[src/rtl/interleaved_window_reader.sv]
// Read-side sequencer: raster-scans every I_WIDTH x I_WIDTH window of a tile through a 2-cycle RAM read
// port into a 4-deep FWFT FIFO. Define WINDOW_READER_COORD_EN to carry window coordinates with each entry.
module interleaved_window_reader #(
    parameter int I_WIDTH = 5,
    parameter int T_WIDTH = 32,
    parameter int D_SIZE  = 16,
    parameter int STRIDE  = 1,
    localparam int T_LOG  = $clog2(T_WIDTH),
    localparam int DW     = I_WIDTH * I_WIDTH * D_SIZE
) (
    input  logic             clkb,
    input  logic             rst_n,
    input  logic             start,
    output logic             busy,
    output logic             done,
    output logic [T_LOG-1:0] addrb_y,
    output logic [T_LOG-1:0] addrb_x,
    output logic             re,
    input  logic [DW-1:0]    doutb,
    output logic [DW-1:0]    win_data,
    output logic             win_valid,
    input  logic             win_ready,
    output logic [T_LOG-1:0] win_y,
    output logic [T_LOG-1:0] win_x,
    output logic             win_last
);

    localparam int NPOS = (T_WIDTH - I_WIDTH) / STRIDE + 1;
    localparam logic [T_LOG-1:0] LAST_POS = T_LOG'((NPOS - 1) * STRIDE);
    localparam logic [T_LOG-1:0] STEP     = T_LOG'(STRIDE);
`ifdef WINDOW_READER_COORD_EN
    localparam int TAG_W = 2 * T_LOG + 1;
`else
    localparam int TAG_W = 1;
`endif

    typedef enum logic [1:0] {IDLE, SCAN, DRAIN} state_t;

    state_t             state_q, state_d;
    logic [T_LOG-1:0]   y_q, y_d, x_q, x_d;
    logic               done_q, done_d;
    logic               s1_v_q, s1_v_d, s2_v_q, s2_v_d;
    logic [TAG_W-1:0]   s1_tag_q, s1_tag_d, s2_tag_q, s2_tag_d;
    logic [DW-1:0]      data_mem_q [4];
    logic [DW-1:0]      data_mem_d [4];
    logic [TAG_W-1:0]   tag_mem_q [4];
    logic [TAG_W-1:0]   tag_mem_d [4];
    logic [1:0]         wr_ptr_q, wr_ptr_d, rd_ptr_q, rd_ptr_d;
    logic [2:0]         count_q, count_d;

    logic [2:0]         inflight;
    logic               issue, at_last, push, pop;
    logic [TAG_W-1:0]   issue_tag, head_tag;

    // Credit rule: FIFO entries plus reads in flight never exceed the FIFO depth.
    assign inflight = {2'b00, s1_v_q} + {2'b00, s2_v_q};
    assign issue    = (state_q == SCAN) && ((count_q + inflight) < 3'd4);
    assign at_last  = (y_q == LAST_POS) && (x_q == LAST_POS);
    assign push     = s2_v_q;
    // Stream handshake: a window transfers on any edge where win_valid && win_ready;
    // the head entry is held unchanged while win_valid is high and win_ready is low.
    assign pop      = (count_q != 3'd0) && win_ready;

`ifdef WINDOW_READER_COORD_EN
    assign issue_tag = {y_q, x_q, at_last};
    assign win_y     = head_tag[2*T_LOG:T_LOG+1];
    assign win_x     = head_tag[T_LOG:1];
`else
    assign issue_tag = at_last;
    assign win_y     = '0;
    assign win_x     = '0;
`endif

    always_comb begin
        state_d = state_q;
        y_d     = y_q;
        x_d     = x_q;
        done_d  = 1'b0;
        case (state_q)
            IDLE: begin
                if (start) begin
                    state_d = SCAN;
                    y_d     = '0;
                    x_d     = '0;
                end
            end
            SCAN: begin
                if (issue) begin
                    if (x_q == LAST_POS) begin
                        if (y_q == LAST_POS) begin
                            state_d = DRAIN;
                        end else begin
                            x_d = '0;
                            y_d = y_q + STEP;
                        end
                    end else begin
                        x_d = x_q + STEP;
                    end
                end
            end
            DRAIN: begin
                if (!s1_v_q && !s2_v_q && (count_q == 3'd0)) begin
                    state_d = IDLE;
                    done_d  = 1'b1;
                end
            end
            default: state_d = IDLE;
        endcase
    end

    always_comb begin
        s1_v_d     = issue;
        s1_tag_d   = issue_tag;
        s2_v_d     = s1_v_q;
        s2_tag_d   = s1_tag_q;
        data_mem_d = data_mem_q;
        tag_mem_d  = tag_mem_q;
        // doutb lines up with stage 2, so it is captured as that stage retires.
        if (push) begin
            data_mem_d[wr_ptr_q] = doutb;
            tag_mem_d[wr_ptr_q]  = s2_tag_q;
        end
        wr_ptr_d = wr_ptr_q + {1'b0, push};
        rd_ptr_d = rd_ptr_q + {1'b0, pop};
        count_d  = count_q + {2'b00, push} - {2'b00, pop};
    end

    always_ff @(posedge clkb or negedge rst_n) begin
        if (!rst_n) begin
            state_q  <= IDLE;
            y_q      <= '0;
            x_q      <= '0;
            done_q   <= 1'b0;
            s1_v_q   <= 1'b0;
            s1_tag_q <= '0;
            s2_v_q   <= 1'b0;
            s2_tag_q <= '0;
            wr_ptr_q <= '0;
            rd_ptr_q <= '0;
            count_q  <= '0;
            for (int i = 0; i < 4; i++) begin
                data_mem_q[i] <= '0;
                tag_mem_q[i]  <= '0;
            end
        end else begin
            state_q    <= state_d;
            y_q        <= y_d;
            x_q        <= x_d;
            done_q     <= done_d;
            s1_v_q     <= s1_v_d;
            s1_tag_q   <= s1_tag_d;
            s2_v_q     <= s2_v_d;
            s2_tag_q   <= s2_tag_d;
            wr_ptr_q   <= wr_ptr_d;
            rd_ptr_q   <= rd_ptr_d;
            count_q    <= count_d;
            data_mem_q <= data_mem_d;
            tag_mem_q  <= tag_mem_d;
        end
    end

    assign busy      = (state_q != IDLE);
    assign done      = done_q;
    assign re        = issue;
    assign addrb_y   = y_q;
    assign addrb_x   = x_q;
    assign win_valid = (count_q != 3'd0);
    assign win_data  = data_mem_q[rd_ptr_q];
    assign head_tag  = tag_mem_q[rd_ptr_q];
    assign win_last  = head_tag[0];

endmodule

[config.mk]
export PLATFORM = ihp-sg13g2
export DESIGN_NAME = interleaved_window_reader
export DESIGN_NICKNAME = d
export VERILOG_FILES = /design/src/rtl/interleaved_window_reader.sv
export SDC_FILE = /design/constraint.sdc
export NUM_CORES = 2
export LEC_CHECK = 0
export ABC_AREA = 0
export BUFFER_PORTS_ARGS = -buffer_cell sg13g2_buf_2
export CAP_MARGIN = 20
export CORE_ASPECT_RATIO = 0.7
export CORE_UTILIZATION = 45
export CTS_CLUSTER_DIAMETER = 60
export CTS_CLUSTER_SIZE = 6
export DETAILED_ROUTE_END_ITERATION = 6
export PLACE_DENSITY = 0.66
export RECOVER_POWER = 50
export SKIP_CTS_REPAIR_TIMING = 1
export SLEW_MARGIN = 0
export SYNTH_ARGS = -nofsm -noshare
export SYNTH_HDL_FRONTEND = slang
export SYNTH_SLANG_ARGS = --single-unit
export TNS_END_PERCENT = 1
[constraint.sdc]
create_clock -name clkb -period 3.1 [get_ports clkb]
set_input_delay 0.62 -clock clkb [delete_from_list [all_inputs] [get_ports clkb]]
set_output_delay 0.62 -clock clkb [all_outputs]
set_load 0.02 [all_outputs]
## Yosys cells after proc, flatten, opt, wreduce, memory -nomap -nowiden

Index checks and enable logic that the tools add are counted.

| storage, ports and cells | value |
|---|---|
| register bits | 1628 |
| input bits | 404 |
| logic and storage cells | 89 |

| cells by class | value |
|---|---|
| add/sub/neg operators | 8 |
| $lt $le $gt $ge | 4 |
| eq/ne operators | 11 |
| muxes and demuxes | 29 |
| bitwise gates (word level) | 2 |
| reductions and logical operators | 16 |

Operators by type and width:

| operator | number |
|---|---|
| 1600-bit bitwise mux | 1 |
| 400-bit two-way mux | 3 |
| 400-bit binary-select mux with 2-bit select | 1 |
| 400-bit demux with 2-bit select | 1 |
| 5-bit two-way mux | 7 |
| 5-bit one-hot mux with 2 select lines | 2 |
| 5-bit by 1-bit adder with 5-bit output, second input constant | 2 |
| 5-bit == test, second input constant | 2 |
| 2-bit two-way mux | 5 |
| 5-bit AND reduction | 2 |
| 2-bit inequality test, second input constant | 4 |
| 3-bit >= comparator, second input constant | 2 |
| 1-bit logical AND | 6 |
| 2-bit inverter with 3-bit output | 2 |
| 2-bit one-hot mux with 3 select lines | 1 |
| 1-bit two-way mux | 5 |
| 2-bit by 1-bit adder with 2-bit output | 2 |
| 4-bit bitwise mux | 1 |
| 2-bit by 1-bit inequality test with 1-bit output, second input constant | 2 |
| 4-bit AND reduction | 1 |
| 2-bit nonzero test | 2 |
| 3-bit by 1-bit adder with 3-bit output | 1 |
| 3-bit by 2-bit adder with 3-bit output | 1 |
| 3-bit zero test | 1 |
| 12 further kinds | 13 |

## Logic depth before layout (Yosys ltp)

| logic depth | value |
|---|---|
| depth in word-level cells | 6 |
| gate-level depth with buffers | 8 |

## Worst setup path before layout

Ideal clock, no wire load.

| path | value |
|---|---|
| kind | register -> output |
| start | register rd_ptr_q[0] |
| end | output port win_data[255] |
| data arrival time | 0.977 ns |
| setup slack | 1.503 ns |
| stages on the path, launching flop included | 6 |
| path buffers | 4 |
| path through | dfrbpq_1 buf_2 buf_2 buf_2 buf_2 mux4_1 |

| between the ends | value |
|---|---|
| word-level cells in the longest chain between the ends | 4 |

RTL lines:

| element | RTL line | source |
|---|---|---|
| start: declaration | 48 | `logic [1:0] wr_ptr_q, wr_ptr_d, rd_ptr_q, rd_ptr_d;` |
| start signal: assignment | 155 | `rd_ptr_q <= rd_ptr_d;` |
| 2-bit inverter with 3-bit output (not written as such) | 168 | `assign win_data = data_mem_q[rd_ptr_q];` |
| 400-bit binary-select mux with 2-bit select | 168 |  |
| 400-bit two-way mux (not written as such) (2 in a row) | 168 |  |
| end: declaration | 20 | `output logic [DW-1:0] win_data,` |

Every way passes these cells. The select of a mux whose other input is x is not followed.

## Worst setup path in the final report

| path | value |
|---|---|
| start | register rd_ptr_q[0] |
| end | output port win_data[377] |

The elaborated chain is that of the path after synthesis.

==> flow_summary_export.csv <==
group,metric,value,unit
detailed_routing,first_pass_iters,5,
critical_path,critical_path.top_delay_family,"buffers and inverters",
clock_tree,clkLatencyLatePin,0.44,ns
floorplanning,start_util,0.455,
hold_path,worstHoldStart,"s1_tag_q$_DFF_PN0_",
synth,ys_seq_area_frac,0.621,
floorplanning,ioPinCount,829,
critical_path,startpoint,"rd_ptr_q[0]$_DFF_PN0_",
sta,slew_viol_final,0,
critical_path,max_stage_delay,0.38,ns
clock_tree,root_buffer,"buf_16",
synth,syn_inst,4067,
global_routing,grt_pass1_wl,392,mm
global_routing,grt_max_degree,17,
critical_path,critPathCaptureType,"output port",
clock_tree,cts_buffers,356,
detailed_routing,detail_route.vias_per_cell,7.04,
pwr,power_density,678,nW/µm²
floorplanning,core,282000,µm²
critical_path,criticalPathCategory,"flop to output port",
global_routing,gr-total-overflow,0,
global_routing,antenna_found_initial,2,
placement,dp_cells,5348,
finish,drive_gt1_frac,0.223,
clock_tree,cts_num_sinks,1628,
sta,final_hold_viol_count,0,
clock_tree,cts_max_level,6,
pwr,p_clk_frac,0.249,
pwr,switching_power,0.0261,W
hold_path,min_path_type,"flop to flop",
sta,timing.slew.headroom,0.747,
floorplanning,num_rows,117,
detailed_routing,metal4_length,1.65,mm
finish,nets,6110,
finish,fin_util,0.556,
finish,design_area,157000,µm²
synth,netlist_area,128000,µm²
critical_path,critPathMaxFanout,8,
critical_path,crit_top_cell,"buf_2",
sta,finalClockSkew,0.0106,ns
critical_path,critPathLaunchType,"flop",
detailed_routing,wl_metal2,133,mm
synth,synth_cell_types,36,
placement,port_buffers,818,
floorplanning,taps,0,
sta,tightest_slew,0.634,ns
placement,gp_congestion,0.538,
pwr,switching_share,0.245,
floorplanning,die_w,673,µm
finish,n_fill_cell,13300,
clock_tree,cts_tree,"built",
critical_path,crit_required,2.48,ns
pwr,combPwrFrac,0.309,
detailed_routing,highest_layer,"Metal5",
floorplanning,chipHeight,482,µm
pwr,p_int,0.0803,W
synth,synthFlopType,"dfrbpq_1",
pwr,seq_power_share,0.442,
placement,placed_cell_area,139000,µm²
finish,synthToLayoutAreaGrowth,22.2,%
sta,drv_fanout,1,
run,cap_violations,0,
run_status,failed_checks,"max-fanout violations",
critical_path,cp_cell_sequence,"buf_8 > buf_1 > buf_2 > mux4_1 > buf_2",
sta,tns,0,ns
global_routing,grt_pass1_vias,47200,
finish,final_common_cell,"dfrbpq_1",
floorplanning,die_area,324000,µm²
sta,rsz0062_at_grt,"false",
sta,setup_violations,0,
detailed_routing,drt-total-wl,270,mm
sta,post-route-period-util,0.852,
detailed_routing,drc,0,
clock_tree,cts_buffer_depth,4,
critical_path,cp_slowest_cell,"buf_1",
pwr,p_leak,9370,nW
synth,avgSynthCellArea,31.6,µm²
sta,fmax,379,MHz
placement,dpl_worst_slack,0.606,ns
global_routing,grt_usage,0.104,
detailed_routing,routed-wl-metal3,135,mm
critical_path,path_buf_inv,4,
critical_path,worstReg2RegStart,"push$_DFF_PN0_",
critical_path,cp.arrival,2.02,ns
detailed_routing,routedWlPerCell,47.0,µm
run_status,status,"finished with violations",
synth,synth-seq-cells,1628,
synth,yosysWarningCount,1,
pwr,peakVddDrop,0.0105,V
sta,finalCriticalPeriod,2.64,ns
finish,final_cell_mix,"1627 x dfrbpq_1, 1605 x mux2_1, 857 x buf_2",
detailed_routing,antenna_left,0,
sta,postLayoutSetupSlackWorst,0.458,ns
placement,dp_hpwl,207,mm
clock_tree,cts.clk_slew.worst_paths,0.02,ns
finish,fin_cells,5760,
detailed_routing,route.vias.total,40500,
detailed_routing,drt-initial-drc-count,1662,
synthesized netlist by cell type (5+ instances only):
cell | count | area [µm²]
and2_1 | 7 | 63.5
buf_2 | 210 | 1910
buf_1 | 61 | 443
a22oi_1 | 5 | 54.2
xnor2_1 | 6 | 87.1
mux4_1 | 401 | 15300
nand2_1 | 12 | 87.1
mux2_1 | 1605 | 29100
nor2_1 | 12 | 87.1
buf_4 | 40 | 581
nor3_1 | 5 | 45.4
nand4_1 | 6 | 65.3
o21ai_1 | 11 | 99.8
dfrbpq_1 | 1628 | 79800
nand3_1 | 10 | 90.7
inv_1 | 7 | 38.1
layer usage:
layer   up-vias  track usage
Metal5        -            0
Metal2    20000        0.225
Metal4        2     0.000966
Metal3      205        0.192
Metal1    20400            -
layout make-up:
| type | count | area [µm²] | share of cell area |
|---|---|---|---|
| antenna | 1 | 5.44 | 0.0000347 |
| clock buffer | 403 | 18200 | 0.116 |
| clock inverter | 8 | 58.1 | 0.000370 |
| inverter | 9 | 50.8 | 0.000324 |
| multi-input combinational | 2113 | 45400 | 0.290 |
| sequential | 1628 | 79800 | 0.508 |
| tie | 10 | 72.6 | 0.000463 |
| timing repair buffer | 1588 | 13200 | 0.0844 |
kinds of logic (layout without fill, tap and decap cells):
kind of cell,after synthesis,in the layout,synth area share
simple gates,75,75,0.00541
mux,2006,2006,0.346
buf+inv,325,2008,0.0243
other cells,1,11,0.0000565
xor+xnor,8,8,0.000905
flops,1628,1628,0.621
compound gates,24,24,0.00195
worst paths after layout:
path,slack (ns),to,cells past startpoint
worst max-delay path,0.46,win_data[377],5
min in group asynchronous,0.84,data_mem_q[1421]$_DFFE_PN0P_,2
max in group asynchronous,0.85,data_mem_q[1328]$_DFFE_PN0P_,6
worst max register to register,0.77,data_mem_q[1237]$_DFFE_PN0P_,9
worst min register to register,0.22,s2_tag_q$_DFF_PN0_,0
worst min-delay path,0.22,s2_tag_q$_DFF_PN0_,0
power groups by stage:
| stage | logic [W] | registers [W] | clock network, W |
|---|---|---|---|
| 2_1_floorplan | 0.0232 | 0.0456 | 0 |
| 3_3_place_gp | 0.0329 | 0.0471 | 0 |
| 3_5_place_dp | 0.0331 | 0.0471 | 0 |
| 4_1_cts | 0.0333 | 0.0471 | 0.0265 |
| 5_1_grt | 0.0350 | 0.0478 | 0.0274 |
| 6_report | 0.0329 | 0.0470 | 0.0265 |
worst register-to-register path: cells and delay by family, from the launching register on:
family | cells | stage delay, ns
AND/OR/NAND/NOR | 1 | 0.14
buffers and inverters | 7 | 1.63
flip-flops | 1 | 0.22
multiplexers | 1 | 0.22
flip-flops by register name (all words and copies together) (netlist names), 2 cells and up:
signal      flops
wr_ptr_q        2
state_q         2
rd_ptr_q        2
addrb_x         5
tag_mem_q       4
data_mem_q   1600
count_q         3
addrb_y         5
stage by stage:
stage / total power [W] / hold slack [ns]
floorplan: 0.0688 / 0.184
global placement: 0.0800 / 0.230
detailed placement: 0.0802 / 0.224
CTS: 0.107 / 0.230
global route: 0.110 / 0.238
finish: 0.106 / 0.224
(Power assumes the default switching activity.)
